**config.mk**
```make
export PLATFORM = asap7
export DESIGN_NAME = dec_ls_update_flat
export DESIGN_NICKNAME = d
export VERILOG_FILES = /design/src/rtl/dec_ls_update_pkg.sv /design/src/rtl/Decode_ctrl_if.sv /design/src/rtl/Decode_data_if.sv /design/src/rtl/dec_ls_update_match.sv /design/src/rtl/dec_ls_update.sv /design/src/flat_wrapper.sv
export SDC_FILE = /design/constraint.sdc
export NUM_CORES = 1
export LEC_CHECK = 0
export ABC_CLOCK_PERIOD_IN_PS = 950
export BUFFER_PORTS_ARGS = -buffer_cell BUFx2_ASAP7_75t_R
export CORE_MARGIN = 2
export CORE_UTILIZATION = 40
export CORNER = WC
export DETAILED_ROUTE_END_ITERATION = 7
export HOLD_SLACK_MARGIN = 5.0
export MAX_ROUTING_LAYER = M5
export PLACE_DENSITY = 0.9
export SLEW_MARGIN = 0
export SYNTH_ARGS = -nofsm -noshare
export SYNTH_HDL_FRONTEND = slang
export SYNTH_SLANG_ARGS = --single-unit
```
**constraint.sdc**
```tcl
# times in ps, capacitances in fF
create_clock -name clk -period 950 [get_ports clk]
set_input_delay 190 -clock clk [delete_from_list [all_inputs] [get_ports clk]]
set_output_delay 190 -clock clk [all_outputs]
set_load 0.5 [all_outputs]
```
**src/rtl/dec_ls_update_pkg.sv**
```systemverilog
// rtl/dec_ls_update_pkg.sv - shared types, opcodes and helpers for the update-form load/store decoder
package dec_ls_update_pkg;

    typedef enum logic [0:0] {S_MEM, S_ADDR} Dec_ls_state;

    typedef enum logic [2:0] {
        Alu_none, Alu_add, Alu_sub, Alu_and, Alu_or, Alu_xor
    } Alu_op;

    typedef enum logic [1:0] {Fu_none, Fu_alu, Fu_mul, Fu_spr} Fu_sel;

    typedef enum logic [2:0] {
        Ls_none, Load_byte, Load_halfword, Load_word,
        Store_byte, Store_halfword, Store_word
    } Ls_mode;

    typedef logic [4:0] Reg_idx;

    typedef struct packed {
        logic   alu_en;
        Alu_op  alu_op;
        Fu_sel  fxdp_sel;
        logic   ls_en;
        logic   ls_we;
        Ls_mode ls_mode;
        Reg_idx gpr_a;
        logic   read_gpr_a;
        Reg_idx gpr_b;
        logic   read_gpr_b;
        Reg_idx gpr_c;
        logic   read_gpr_c;
        Reg_idx gpr_from_alu;
        logic   write_gpr_from_alu;
        Reg_idx gpr_from_mem;
        logic   write_gpr_from_mem;
        logic   if_hold;
    } Control_word;

    localparam logic [5:0] Op_xform = 6'd31;
    localparam logic [5:0] Op_lwzu  = 6'd33;
    localparam logic [5:0] Op_lbzu  = 6'd35;
    localparam logic [5:0] Op_stwu  = 6'd37;
    localparam logic [5:0] Op_stbu  = 6'd39;
    localparam logic [5:0] Op_lhzu  = 6'd41;
    localparam logic [5:0] Op_sthu  = 6'd45;

    localparam logic [9:0] Xop_lwzux = 10'd55;
    localparam logic [9:0] Xop_lbzux = 10'd119;
    localparam logic [9:0] Xop_stwux = 10'd183;
    localparam logic [9:0] Xop_stbux = 10'd247;
    localparam logic [9:0] Xop_lhzux = 10'd311;
    localparam logic [9:0] Xop_sthux = 10'd439;

    localparam logic [1:0] Size_byte = 2'd0;
    localparam logic [1:0] Size_half = 2'd1;
    localparam logic [1:0] Size_word = 2'd2;

    function automatic Ls_mode ls_mode_of(input logic is_load, input logic [1:0] size);
        Ls_mode m;
        case (size)
            Size_byte: m = is_load ? Load_byte : Store_byte;
            Size_half: m = is_load ? Load_halfword : Store_halfword;
            default:   m = is_load ? Load_word : Store_word;
        endcase
        return m;
    endfunction

endpackage

```
**src/rtl/Decode_ctrl_if.sv**
```systemverilog
// rtl/Decode_ctrl_if.sv - decode-stage pipeline control (hold)
interface Decode_ctrl_if;
    logic hold;
    modport decode (input hold);
    modport ctrl (output hold);
endinterface

```
**src/rtl/Decode_data_if.sv**
```systemverilog
// rtl/Decode_data_if.sv - instruction word presented to the decoders
interface Decode_data_if;
    logic [31:0] inst;
    modport decode (input inst);
    modport fetch (output inst);
endinterface

```
**src/rtl/dec_ls_update_match.sv**
```systemverilog
// rtl/dec_ls_update_match.sv - combinational classifier for the twelve update-form loads/stores
module dec_ls_update_match
    import dec_ls_update_pkg::*;
(
    input  logic [31:0] inst,
    output logic        active,
    output logic        is_load,
    output logic        is_indexed,
    output logic [1:0]  size
);

    logic [5:0] opcode;
    logic [9:0] xo;
    logic       unused_bits;

    assign opcode      = inst[31:26];
    assign xo          = inst[10:1];
    assign unused_bits = ^{inst[25:11], inst[0]};

    always_comb begin
        active     = 1'b0;
        is_load    = 1'b0;
        is_indexed = 1'b0;
        size       = Size_byte;
        case (opcode)
            Op_lbzu: begin active = 1'b1; is_load = 1'b1; size = Size_byte; end
            Op_lhzu: begin active = 1'b1; is_load = 1'b1; size = Size_half; end
            Op_lwzu: begin active = 1'b1; is_load = 1'b1; size = Size_word; end
            Op_stbu: begin active = 1'b1; size = Size_byte; end
            Op_sthu: begin active = 1'b1; size = Size_half; end
            Op_stwu: begin active = 1'b1; size = Size_word; end
            Op_xform: begin
                case (xo)
                    Xop_lbzux: begin active = 1'b1; is_indexed = 1'b1; is_load = 1'b1; size = Size_byte; end
                    Xop_lhzux: begin active = 1'b1; is_indexed = 1'b1; is_load = 1'b1; size = Size_half; end
                    Xop_lwzux: begin active = 1'b1; is_indexed = 1'b1; is_load = 1'b1; size = Size_word; end
                    Xop_stbux: begin active = 1'b1; is_indexed = 1'b1; size = Size_byte; end
                    Xop_sthux: begin active = 1'b1; is_indexed = 1'b1; size = Size_half; end
                    Xop_stwux: begin active = 1'b1; is_indexed = 1'b1; size = Size_word; end
                    default: ;
                endcase
            end
            default: ;
        endcase
    end

endmodule

```
**src/rtl/dec_ls_update.sv**
```systemverilog
// rtl/dec_ls_update.sv - update-form load/store decoder with memory-latency hold
// Optional illegal-RA detection: DEC_LS_UPDATE_INVALID_FORM_EN.
module dec_ls_update
    import dec_ls_update_pkg::*;
#(
    parameter int unsigned LS_CYCLES  = 2,
    parameter bit          MULTIPHASE = 1'b0
)(
    input  logic          clk,
    input  logic          reset,
    Decode_ctrl_if.decode ctrl,
    Decode_data_if.decode data,
    output Control_word   cw,
    output logic          busy,
    output logic          invalid_form
);

    localparam int CTR_W = (LS_CYCLES == 0) ? 1 : $clog2(LS_CYCLES + 1);
    localparam logic [CTR_W-1:0] CTR_INIT = CTR_W'(LS_CYCLES);

    logic             active;
    logic             is_load;
    logic             is_indexed;
    logic [1:0]       size;
    logic             bad_form;
    logic [CTR_W-1:0] ctr;
    logic [CTR_W-1:0] ctr_nxt;
    Dec_ls_state      state;
    Dec_ls_state      state_nxt;
    Reg_idx           rt;
    Reg_idx           ra;
    Reg_idx           rb;
    logic             unused_inst;

    assign rt          = data.inst[25:21];
    assign ra          = data.inst[20:16];
    assign rb          = data.inst[15:11];
    assign unused_inst = ^{data.inst[31:26], data.inst[10:0]};

    dec_ls_update_match u_match (
        .inst       (data.inst),
        .active     (active),
        .is_load    (is_load),
        .is_indexed (is_indexed),
        .size       (size)
    );

`ifdef DEC_LS_UPDATE_INVALID_FORM_EN
    assign bad_form = active && ((ra == 5'd0) || (is_load && (ra == rt)));
`else
    assign bad_form = 1'b0;
`endif
    assign invalid_form = bad_form;

    always_ff @(posedge clk) begin
        if (reset) ctr <= CTR_INIT;
        else       ctr <= ctr_nxt;
    end

    // Only the two-phase writeback ever leaves S_MEM.
    generate
        if (MULTIPHASE) begin : g_fsm
            always_ff @(posedge clk) begin
                if (reset) state <= S_MEM;
                else       state <= state_nxt;
            end
        end else begin : g_no_fsm
            logic unused_state;
            assign state        = S_MEM;
            assign unused_state = (state_nxt == S_ADDR);
        end
    endgenerate

    always_comb begin
        cw        = '0;
        busy      = 1'b0;
        ctr_nxt   = ctr;
        state_nxt = state;
        if (reset || !active) begin
            ctr_nxt   = CTR_INIT;
            state_nxt = S_MEM;
        end else begin
            cw.alu_en       = 1'b1;
            cw.ls_en        = 1'b1;
            cw.alu_op       = Alu_add;
            cw.fxdp_sel     = Fu_alu;
            cw.ls_mode      = ls_mode_of(is_load, size);
            cw.gpr_a        = ra;
            cw.read_gpr_a   = (ra != 5'd0);
            cw.gpr_b        = rb;
            cw.read_gpr_b   = is_indexed;
            cw.gpr_from_alu = ra;
            if (is_load) begin
                cw.gpr_from_mem = rt;
            end else begin
                cw.gpr_c      = rt;
                cw.read_gpr_c = 1'b1;
                cw.ls_we      = 1'b1;
            end

            if (bad_form) begin
                cw.ls_en = 1'b0;
            end else if (state == S_ADDR) begin
                cw.write_gpr_from_alu = 1'b1;
                if (!ctrl.hold) state_nxt = S_MEM;
            end else if (ctr != '0) begin
                cw.if_hold = 1'b1;
                busy       = 1'b1;
                if (!ctrl.hold) ctr_nxt = ctr - 1'b1;
            end else begin
                // Memory data is ready; a two-phase load defers the RA write one cycle.
                cw.write_gpr_from_mem = is_load;
                if (!ctrl.hold) ctr_nxt = CTR_INIT;
                if (MULTIPHASE && is_load) begin
                    cw.if_hold = 1'b1;
                    busy       = 1'b1;
                    if (!ctrl.hold) state_nxt = S_ADDR;
                end else begin
                    cw.write_gpr_from_alu = 1'b1;
                end
            end
        end
    end

endmodule
```
**src/flat_wrapper.sv**
```systemverilog
// flat-port wrapper written by rule: the top's interface ports become plain ports
module dec_ls_update_flat import dec_ls_update_pkg::*;
#(
    parameter int unsigned LS_CYCLES  = 2,
    parameter bit          MULTIPHASE = 1'b0
)
  (clk, reset, cw, busy, invalid_form, ctrl_hold, data_inst);
  Decode_ctrl_if ctrl_i ();
  Decode_data_if data_i ();
  input  logic clk;
  input  logic reset;
  output Control_word cw;
  output logic busy;
  output logic invalid_form;
  input wire logic [$bits(ctrl_i.hold)-1:0] ctrl_hold;
  input wire logic [$bits(data_i.inst)-1:0] data_inst;
  assign ctrl_i.hold = ctrl_hold;
  assign data_i.inst = data_inst;
  dec_ls_update #(.LS_CYCLES(LS_CYCLES), .MULTIPHASE(MULTIPHASE)) u_core (.clk(clk), .reset(reset), .ctrl(ctrl_i), .data(data_i), .cw(cw), .busy(busy), .invalid_form(invalid_form));
endmodule
```
* Word-level counts from Yosys, hierarchy flattened
Index checks and enable logic that the tools add are counted.
Widths: inputs -> output; s select.
** Word-level totals
- Bits in registers :: 2
- Latch bits :: 0
- Memory bits (writable) :: 0
- ROM bits :: 0
- Input port bits :: 35
- Output and inout port bits :: 44
- Logic and storage cells :: 52
- Memories :: 0
** Operators by class
- Add/subtract/negate cells :: 1
- Multipliers :: 0
- Divide/modulo/power cells :: 0
- Magnitude comparators :: 0
- Eq/ne operators :: 14
- Shift-type cells :: 0
- Muxes and demuxes :: 22
- Bitwise logic cells :: 0
- Reduce and logical (&&, ||, !) cells :: 14
** Operator list (number)
- $mux 42 :: 1
- $eq 6x6->1 const B :: 6
- $eq 10x8->1 const B :: 2
- $eq 10x9->1 const B :: 2
- $reduce_or 6->1 :: 2
- $eq 10x6->1 const B :: 1
- $eq 10x7->1 const B :: 1
- $reduce_or 2->1 :: 5
- $mux 3 :: 3
- $mux 1 :: 8
- $eq 6x5->1 const B :: 1
- $mux 2 :: 3
- $mux 6 :: 1
- $pmux 2 s3 :: 1
- $pmux 3 s2 :: 1
- $reduce_or 3->1 :: 2
- $mux 5 :: 1
- $reduce_bool 5->1 :: 1
- $pmux 1 s2 :: 2
- $pmux 2 s2 :: 1
- $eq 2x1->1 const B :: 1
- $logic_not 2->1 :: 1
- $reduce_bool 2->1 :: 1
- $sub 2x1->2 const B :: 1
- other kinds (2) :: 2

* Logic depth before layout (Yosys ltp)
Gate-level depths: netlist of the first run.
- Depth in word-level cells :: 7
- Depth in mapped cells :: 8
- Gate-level depth less buffers :: 6

* Modules after synthesis
A second synthesis of the first run with hierarchy kept.
** Unflattened totals
- Cell total of the unflattened synthesis :: 90
- Area, all modules :: 8.529 um^2
** By module, submodules not included
- dec_ls_update :: times used 1, cells each 64, area each 6.196 um^2, sequential area each 0.583 um^2
- dec_ls_update_match :: times used 1, cells each 26, area each 2.333 um^2, sequential area each 0.000 um^2

* Worst setup path after synthesis of the first run
No wires, ideal clock.
- Path type :: input to output
- From :: input data_inst[29]
- To :: output cw[33] (netlist name)
- Data arrival time :: 470.1 ps
- Required time :: 760.0 ps
- Path slack :: 289.9 ps
- Stages on the path :: 8
- Buffers on the path :: 3
- Cells stage by stage :: AND2x4 AND3x2 AND4x2 OA21x2 BUFx12f BUFx12f AND2x4 BUFx2
** RTL lines
- start, declared :: line flat_wrapper.sv:16 : input wire logic [$bits(data_i.inst)-1:0] data_inst;
- end, declared :: line flat_wrapper.sv:12 : output Control_word cw;

==> impl_metrics.csv, run 1 <==
group,metric,value,unit
finish,final_core_util,65.0,%
yosys,yosys-top-cells-area,"AND2x4 23%, BUFx2 12%, AND3x1 8.3%",
hold_path,hold_path.class,"flip-flop to flip-flop",
yosys,ys_types,25,
timing,hold_violations,0,
routing,drtPass1Iterations,4,
setup_path,end_kind,"output port",
clocking,cts-root-buf,"BUFx2",
hold_path,hp-start,"u_core.ctr[1]$_SDFFE_PP1N_",
grt,grtUsageTotal,6.56,%
power_and_ir_drop,power_leakage,260,nW
finish,final_common_cell,"BUFx2",
floorplan,start_util,43.0,%
power_and_ir_drop,power,10.9,µW
clocking,post_cts_resized,0,
job,maxCapViolCount,0,
floorplan,fp.dieW,8.87,µm
setup_path,cpMaxStageDelayCell,"OA21x2",
clocking,hold_buffers,0,
floorplan,rows,17,
yosys,synth-async-reset-ratio,0,%
grt,overflow,0,
clocking,cts_tree,"built",
grt,grt_pass1_vias,993,
routing,drc,0,
routing,vias_per_cell,5.07,
finish,top_regs,"u_core.ctr x2",
yosys,netlist.area_leader.share,23.1,%
finish,fill_cells,140,
finish,largest_reg_flops,2,
yosys,yosysTopAreaCell,"AND2x4",
placement,dp_hpwl,316,µm
power_and_ir_drop,pwr-share-comb,48.2,%
clocking,cts_buffers,3,
clocking,clk_path_buf_depth,2,
clocking,htreeDepth,1,
floorplan,ioPinCount,79,
timing,fmax,1.30,GHz
floorplan,die_area,78.6,µm²
setup_path,reg2reg_from,"u_core.ctr[0]$_SDFFE_PP0N_",
timing,max-slew-margin-rel,68.7,%
timing,tns,0,ps
timing,setup_violations,0,
clocking,clock_sinks,2,
setup_path,startpoint,"data_inst[27]",
run_status,status,"completed",
routing,routed_wl,335,µm
timing,rsz0062_at_grt,"no",
finish,drive_above_1_share,74.0,%
setup_path,critical-path-max-stage-delay,77,ps
finish,syn_to_final_growth,51.4,%
placement,numPortBuffers,73,
timing,period_share,81.0,%
power_and_ir_drop,switchingPower,3.31,µW
setup_path,required,760,ps
routing,postRouteAntennaNets,0,
grt,grt_pass1_wl,494,µm
timing,drv_slew,0,
clocking,postCtsSetupBuffers,0,
power_and_ir_drop,power.clock.fraction,32.8,%
setup_path,critical_path_arrival,580,ps
yosys,netlist_instances,84,
finish,most-common-layout-cells,"76 x BUFx2, 15 x AND2x4, 9 x AND3x1, 8 x INVx1",
floorplan,core_area,22.1,µm²
finish,num_antenna_cells,0,
setup_path,crit_type,"input pin to output port",
power_and_ir_drop,power.share.sequential,19.0,%
yosys,synth.avg_cell_area,0.113,µm²
yosys,synth-warning-count,1,
yosys,syn_area,9.48,µm²
clocking,clk_latency,49,ps
routing,num_vias,912,
yosys,synth_flop_cell,"DFFHQNx1",
floorplan,dieHeight,8.87,µm
power_and_ir_drop,internal_power,7.36,µW
clocking,cts.clk_slew.worst_paths,12,ps
power_and_ir_drop,ir_worst_vdd,0.283,mV
placement,gp_congestion,0.561,
setup_path,crit_chain,"BUFx2, AND2x4, AND3x2, AND4x2, OA21x2, BUFx3, OA21x2, BUFx2",
setup_path,crit_fanout,17,
yosys,ys_ff_latch,2,
finish,nNetsFinal,183,
grt,grt_max_degree,18,
timing,worst_slew_pin_slew,100,ps
routing,dr.first_iter.drc_count,8,
routing,wl_per_cell,1.86,µm
yosys,ys_seq_area_share,6.15,%
power_and_ir_drop,powerDensity,762,nW/µm²
finish,largest-register,"u_core.ctr",
timing,finClkSkew,1.88,ps
setup_path,cp-start-kind,"input pin",
power_and_ir_drop,p_sw_share,30.3,%
timing,min_period,770,ps
-- layout make-up --
| class | count | area [µm²] | area share [%] |
|---|---|---|---|
| tie | 4 | 0.175 | 1.22 |
| clock buffer | 3 | 0.219 | 1.52 |
| tap | 34 | 0.991 | 6.91 |
| multi-input combinational | 55 | 6.62 | 46.1 |
| timing repair buffer | 74 | 5.41 | 37.7 |
| inverter | 8 | 0.350 | 2.44 |
| sequential | 2 | 0.583 | 4.07 |
-- critical path: cells and delay by family --
kind,cells,cell delay (ps)
buf+inv,3,128
compound gates,2,122
simple gates,3,135
-- kinds of logic after synthesis --
group                     count (synthesis)  synth area share [%]
and+or+nand+nor                          43                  54.8
buffers and inverters                    26                  23.5
AOI/OAI and AO/OA                         9                  10.0
xor gates and xnor gates                  3                  5.08
DFF                                       2                  6.15
other                                     1                 0.462
-- per-layer routing --
layer  routed length, µm  up-vias  global-route usage, %
M1                     -      382                      -
M2                   128      419                   10.2
M3                   104       89                   7.08
M4                    74       22                   5.41
M5                    28        0                   2.74
M6                     0        0                      -
M7                     0        -                      -
-- power groups by stage --
stage	logic, mW	clock network [mW]	registers (mW)
global placement	0.00520	0	0.00211
detailed placement	0.00529	0	0.00211
finish	0.00527	0.00359	0.00207
CTS	0.00530	0.00359	0.00207
global route	0.00556	0.00380	0.00208
floorplan	0.00289	0	0.00211
-- synthesized netlist by cell type (2+ instances only) --
master,count
INVx1,8
AND3x1,9
AOI21x1,2
AND2x4,15
AND3x4,3
AND3x2,2
NAND2x1,4
NOR2x1,2
OA21x2,4
DFFHQNx1,2
BUFx12f,3
AND4x1,2
BUFx2,15
XNOR2x2,2
-- final timing paths --
kind	depth (start not counted)	slack [ps]	to
worst min register to register	2	116	u_core.ctr[1]$_SDFFE_PP1N_
worst max-delay path	8	180	cw[25]
worst max register to register	3	726	u_core.ctr[1]$_SDFFE_PP1N_
worst min-delay path	2	116	u_core.ctr[1]$_SDFFE_PP1N_
-- stage by stage --
step / std cells / instance area, µm² / hold slack [ps] / setup WS, ps
detailed placement: 177 / 14.1 / 115 / 180
floorplan: 87 / 9.61 / 112 / 290
global placement: 177 / 14.1 / 114 / 186
finish: 180 / 14.3 / 116 / 180
CTS: 180 / 14.3 / 116 / 180
global route: 180 / 14.3 / 121 / 169
Power figures use the tool's default switching activity.
==> run 2, diff against run 1 <==
--- a/config.mk
+++ b/config.mk
@@ -5,15 +5,16 @@
 export SDC_FILE = /design/constraint.sdc
 export NUM_CORES = 1
 export LEC_CHECK = 0
-export ABC_CLOCK_PERIOD_IN_PS = 950
+export ABC_AREA = 1
+export ABC_CLOCK_PERIOD_IN_PS = 720
 export BUFFER_PORTS_ARGS = -buffer_cell BUFx2_ASAP7_75t_R
 export CORE_MARGIN = 2
-export CORE_UTILIZATION = 40
+export CORE_UTILIZATION = 44
 export CORNER = WC
 export DETAILED_ROUTE_END_ITERATION = 7
 export HOLD_SLACK_MARGIN = 5.0
 export MAX_ROUTING_LAYER = M5
-export PLACE_DENSITY = 0.9
+export PLACE_DENSITY = 0.86
 export SLEW_MARGIN = 0
 export SYNTH_ARGS = -nofsm -noshare
 export SYNTH_HDL_FRONTEND = slang
==> constraint.sdc (replaced) <==
# times in ps, capacitances in fF
create_clock -name clk -period 720 [get_ports clk]
set_input_delay 144 -clock clk [delete_from_list [all_inputs] [get_ports clk]]
set_output_delay 144 -clock clk [all_outputs]
set_load 0.5 [all_outputs]
==> impl_metrics.csv, run 2 <==
group,metric,value,unit
finish,multi_input_area,10.9,µm²
timing,setup_violations,0,
placement,numPortBuffers,73,
floorplan,core_area,30.3,µm²
finish,largest_reg_flops,2,
clocking,cts.clk_slew.worst_paths,10,ps
yosys,ys_seq_area_share,4.06,%
finish,final_core_util,65.1,%
clocking,htreeDepth,1,
timing,drv_slew,0,
routing,routed_wl,388,µm
run_status,status,"completed",
clocking,clk_latency,48,ps
clocking,cts-root-buf,"BUFx2",
finish,syn_to_final_growth,37.5,%
finish,largest-register,"u_core.ctr",
routing,postRouteAntennaNets,0,
timing,worst_slack,66.4,ps
job,maxCapViolCount,0,
routing,dr.first_iter.drc_count,5,
finish,stdcell_count,239,
timing,period_share,90.8,%
finish,seqCellArea,0.583,µm²
placement,dp_hpwl,377,µm
grt,grtUsageTotal,6.46,%
finish,top_regs,"u_core.ctr x2",
timing,worst_slew_pin_slew,140,ps
yosys,synth_flop_cell,"DFFHQNx1",
clocking,postCtsSetupBuffers,0,
floorplan,die_area,94.3,µm²
placement,placedCellCount,236,
floorplan,ioPinCount,79,
floorplan,start_util,47.4,%
yosys,synth-warning-count,1,
yosys,synth.avg_cell_area,0.106,µm²
floorplan,fp.dieW,9.71,µm
grt,grt_max_degree,17,
timing,tns,0,ps
hold_path,hold_path.class,"flip-flop to flip-flop",
power_and_ir_drop,ir_worst_vdd,0.772,mV
yosys,ys_ff_latch,2,
timing,fmax,1.53,GHz
setup_path,required,576,ps
routing,vias_per_cell,5.12,
routing,wl_per_cell,1.62,µm
finish,num_antenna_cells,0,
finish,nNetsFinal,236,
power_and_ir_drop,power,17.3,µW
finish,drive_above_1_share,55.3,%
routing,dr_wl_m4,43,µm
yosys,netlist.area_leader.share,17.9,%
routing,wl_m2,134,µm
placement,place_ws,62.7,ps
yosys,yosys-top-cells-area,"NOR3x1 18%, AND2x4 10%, NAND2x1 9.7%",
clocking,hold_buffers,0,
yosys,ys_types,25,
clocking,clk_path_buf_depth,2,
floorplan,rows,20,
timing,finClkSkew,1.43,ps
finish,most-common-layout-cells,"77 x BUFx2, 20 x INVx1, 16 x NAND2x1, 16 x NOR3x1, 15 x NOR2x1",
routing,num_vias,1223,
clocking,cts_buffers,3,
grt,grt_pass1_wl,604,µm
yosys,syn_area,14.4,µm²
power_and_ir_drop,powerDensity,877,nW/µm²
finish,final_common_cell,"BUFx2",
power_and_ir_drop,power_leakage,278,nW
clocking,post_cts_resized,0,
yosys,netlist_instances,135,
setup_path,crit_type,"input pin to output port",
clocking,clock_sinks,2,
setup_path,crit_fanout,6,
yosys,synthMostInstantiatedCell,"INVx1",
routing,drtPass1Iterations,2,
finish,fill_cells,193,
grt,overflow,0,
timing,rsz0062_at_grt,"no",
yosys,yosysTopAreaCell,"NOR3x1",
setup_path,cp-start-kind,"input pin",
timing,hold_violations,0,
timing,max-slew-margin-rel,56.3,%
clocking,cts_tree,"built",
setup_path,critical_path_arrival,510,ps
routing,wl_m3,164,µm
placement,gp_congestion,0.525,
yosys,synthTopCellsByCount,"20 x INVx1, 16 x NAND2x1, 16 x NOR3x1, 15 x BUFx2, 15 x NOR2x1",
routing,drc,0,
timing,min_period,654,ps
setup_path,end_kind,"output port",
floorplan,dieHeight,9.71,µm
grt,grt_pass1_vias,1241,
yosys,synth-async-reset-ratio,0,%
## run 2: worst paths after layout
path                                                  from                          to  slack [ps]  cells past startpoint
worst min-delay path            u_core.ctr[0]$_SDFFE_PP0N_  u_core.ctr[0]$_SDFFE_PP0N_         111                      3
worst max register to register  u_core.ctr[0]$_SDFFE_PP0N_  u_core.ctr[1]$_SDFFE_PP1N_         509                      4
worst max-delay path                          data_inst[2]                       cw[2]          66                     11
worst min register to register  u_core.ctr[0]$_SDFFE_PP0N_  u_core.ctr[0]$_SDFFE_PP0N_         111                      3
## run 2: cell families (layout without fill, tap and decap cells)
family	Yosys count	after routing	share of synthesized area, %
flops	2	2	4.06
simple gates	79	79	65.9
compound gates	11	11	9.95
buf+inv	42	103	19.8
other cells	1	4	0.305
## run 2: final cells by class
cell class	instances	share of cell area, %
sequential	2	2.95
tie	4	0.886
clock buffer	3	1.11
timing repair buffer	75	27.8
multi-input combinational	90	55.2
tap	40	5.91
inverter	25	6.20
## run 2: report_power, final
group | internal, mW | switching [mW] | leakage [nW] | total (mW)
combinational | 0.00429 | 0.00547 | 269 | 0.0100
sequential | 0.00268 | 0.0000261 | 5.88 | 0.00271
clock | 0.00323 | 0.00133 | 2.83 | 0.00456
## run 2: through the flow
stage / hold WS, ps / area, µm²
floorplan: 106 / 14.5
global placement: 110 / 19.5
detailed placement: 111 / 19.5
CTS: 112 / 19.7
global route: 120 / 19.7
finish: 111 / 19.7
## run 2: critical path, stage by stage
cell and delay (ps):
BUFx2 30, INVx3 14, NOR2x2 16, NAND2x1 38, NOR3x1 31, NOR2x1 28, AOI21x1 31, NOR2x2 42
BUFx2 65, NOR3x1 28, BUFx2 40
## run 2: layer usage
metal / global-route usage, % / share of wire (%) / vias up
M2: 8.82 / 35 / 580
M3: 9.12 / 42 / 82
M7: - / 0 / -
M6: - / 0 / 0
M5: 3.50 / 12 / 0
M4: 3.16 / 11 / 37
M1: - / - / 524
==> run 3, diff against run 2 <==
--- a/config.mk
+++ b/config.mk
@@ -8,6 +8,8 @@
 export ABC_AREA = 1
 export ABC_CLOCK_PERIOD_IN_PS = 720
 export BUFFER_PORTS_ARGS = -buffer_cell BUFx2_ASAP7_75t_R
+export CAP_MARGIN = 15
+export CORE_ASPECT_RATIO = 0.9
 export CORE_MARGIN = 2
 export CORE_UTILIZATION = 44
 export CORNER = WC
==> impl_metrics.csv, run 3 (same netlist as run 2, synthesis figures left out) <==
group,metric,value,unit
run_status,status,"completed",
routing,drc,0,
finish,drive_above_1_share,55.1,%
clocking,postCtsSetupBuffers,0,
floorplan,ioPinCount,79,
setup_path,required,576,ps
power_and_ir_drop,ir_worst_vdd,0.252,mV
routing,dr_wl_m4,51,µm
grt,grt_pass1_wl,559,µm
floorplan,fp.dieW,10.0,µm
clocking,clk_path_buf_depth,2,
floorplan,core_area,30.5,µm²
routing,postRouteAntennaNets,0,
grt,grt_pass1_vias,1194,
hold_path,hold_path.class,"flip-flop to flip-flop",
finish,design_area,19.7,µm²
setup_path,cp-start-kind,"input pin",
timing,min_period,652,ps
timing,max-slew-margin-rel,57.4,%
setup_path,cpMaxStageDelayCell,"BUFx6f",
clocking,cts_tree,"built",
timing,drv_slew,0,
routing,dr.first_iter.drc_count,8,
grt,grt_max_degree,17,
floorplan,rows,19,
routing,wl_m2,147,µm
timing,worst_slew_pin_slew,136,ps
setup_path,crit_fanout,11,
placement,numPortBuffers,73,
placement,place_area,19.4,µm²
clocking,clock_sinks,2,
floorplan,dieHeight,9.42,µm
power_and_ir_drop,power_leakage,279,nW
finish,num_antenna_cells,0,
setup_path,critPathTopFamily,"simple AND/OR/NAND/NOR gates",
timing,hold_violations,0,
routing,wl_m3,137,µm
finish,final_common_cell,"BUFx2",
routing,drtPass1Iterations,2,
floorplan,start_util,47.1,%
grt,overflow,0,
routing,wl_per_cell,1.59,µm
power_and_ir_drop,powerDensity,875,nW/µm²
setup_path,crit_chain,"BUFx2, INVx3, NOR2x2, NAND2x1, NOR3x1, NOR2x1, AOI21x1, NOR2x2, BUFx6f, NOR3x1, BUFx2",
timing,rsz0062_at_grt,"no",
finish,top_regs,"u_core.ctr x2",
setup_path,crit_type,"input pin to output port",
routing,routed_wl,375,µm
routing,vias_per_cell,5.15,
timing,fmax,1.53,GHz
clocking,htreeDepth,1,
timing,whs,114,ps
clocking,cts_buffers,3,
clocking,cts-root-buf,"BUFx2",
job,maxCapViolCount,0,
routing,num_vias,1215,
setup_path,reg2reg_slack,504,ps
placement,dp_hpwl,364,µm
clocking,clk_latency,47,ps
timing,finClkSkew,1.32,ps
timing,tns,0,ps
clocking,post_cts_resized,0,
floorplan,die_area,94.4,µm²
finish,largest-register,"u_core.ctr",
setup_path,path_buf_inv,4,
power_and_ir_drop,power,17.2,µW
setup_path,critical_path_arrival,508,ps
timing,period_share,90.5,%
clocking,cts.clk_slew.worst_paths,10,ps
placement,gp_congestion,0.592,
finish,syn_to_final_growth,37.0,%
setup_path,end_kind,"output port",
clocking,hold_buffers,0,
routing,routed.top_layer,"M5",
finish,largest_reg_flops,2,
grt,grtUsageTotal,6.13,%
finish,nNetsFinal,235,
finish,most-common-layout-cells,"76 x BUFx2, 20 x INVx1, 16 x NAND2x1, 16 x NOR3x1, 15 x NOR2x1",
timing,setup_violations,0,
setup_path,critical-path-max-stage-delay,56,ps
[run 3: cell count changes in the layout (fill, tap and decap cells not counted)]
cell and delta:
BUFx3 -1, BUFx2 -1, BUFx6f +1
[run 3: layer usage]
metal / global-route usage, % / up-vias
M1: - / 522
M2: 9.53 / 570
M3: 7.78 / 89
M4: 2.90 / 34
M5: 3.19 / 0
M6: - / 0
M7: - / -
[run 3: tightest hold or removal path, cell delays in order, from the launching register on]
cell and delay, ps:
DFFHQNx1 73, INVx1 22, NAND2x1 20, AOI21x1 15
[run 3: layout make-up]
type	count	area [µm²]
tap	38	1.11
inverter	25	1.22
sequential	2	0.583
multi-input combinational	90	10.9
fill	189	10.8
clock buffer	3	0.219
timing repair buffer	74	5.47
tie	4	0.175
[run 3: per-stage QoR]
step / worst slack, ps / std cells / util, %
2_1_floorplan: 109 / 138 / -
6_report: 68.3 / 236 / 64.5
4_1_cts: 65.5 / 236 / 64.5
5_1_grt: 52.4 / 236 / 64.5
3_3_place_gp: 66.6 / 233 / 63.8
3_5_place_dp: 65.5 / 233 / 63.8
[run 3: report_power, final]
part / internal, mW / switching [mW]
Sequential: 0.00268 / 0.0000292
Combinational: 0.00429 / 0.00540
Clock: 0.00323 / 0.00129
[run 3: final timing paths]
check,startpoint,end,cells past startpoint
worst max-delay path,data_inst[2],cw[6],11
worst min register to register,u_core.ctr[0]$_SDFFE_PP0N_,u_core.ctr[0]$_SDFFE_PP0N_,3
worst min-delay path,u_core.ctr[0]$_SDFFE_PP0N_,u_core.ctr[0]$_SDFFE_PP0N_,3
worst max register to register,u_core.ctr[0]$_SDFFE_PP0N_,u_core.ctr[1]$_SDFFE_PP1N_,4
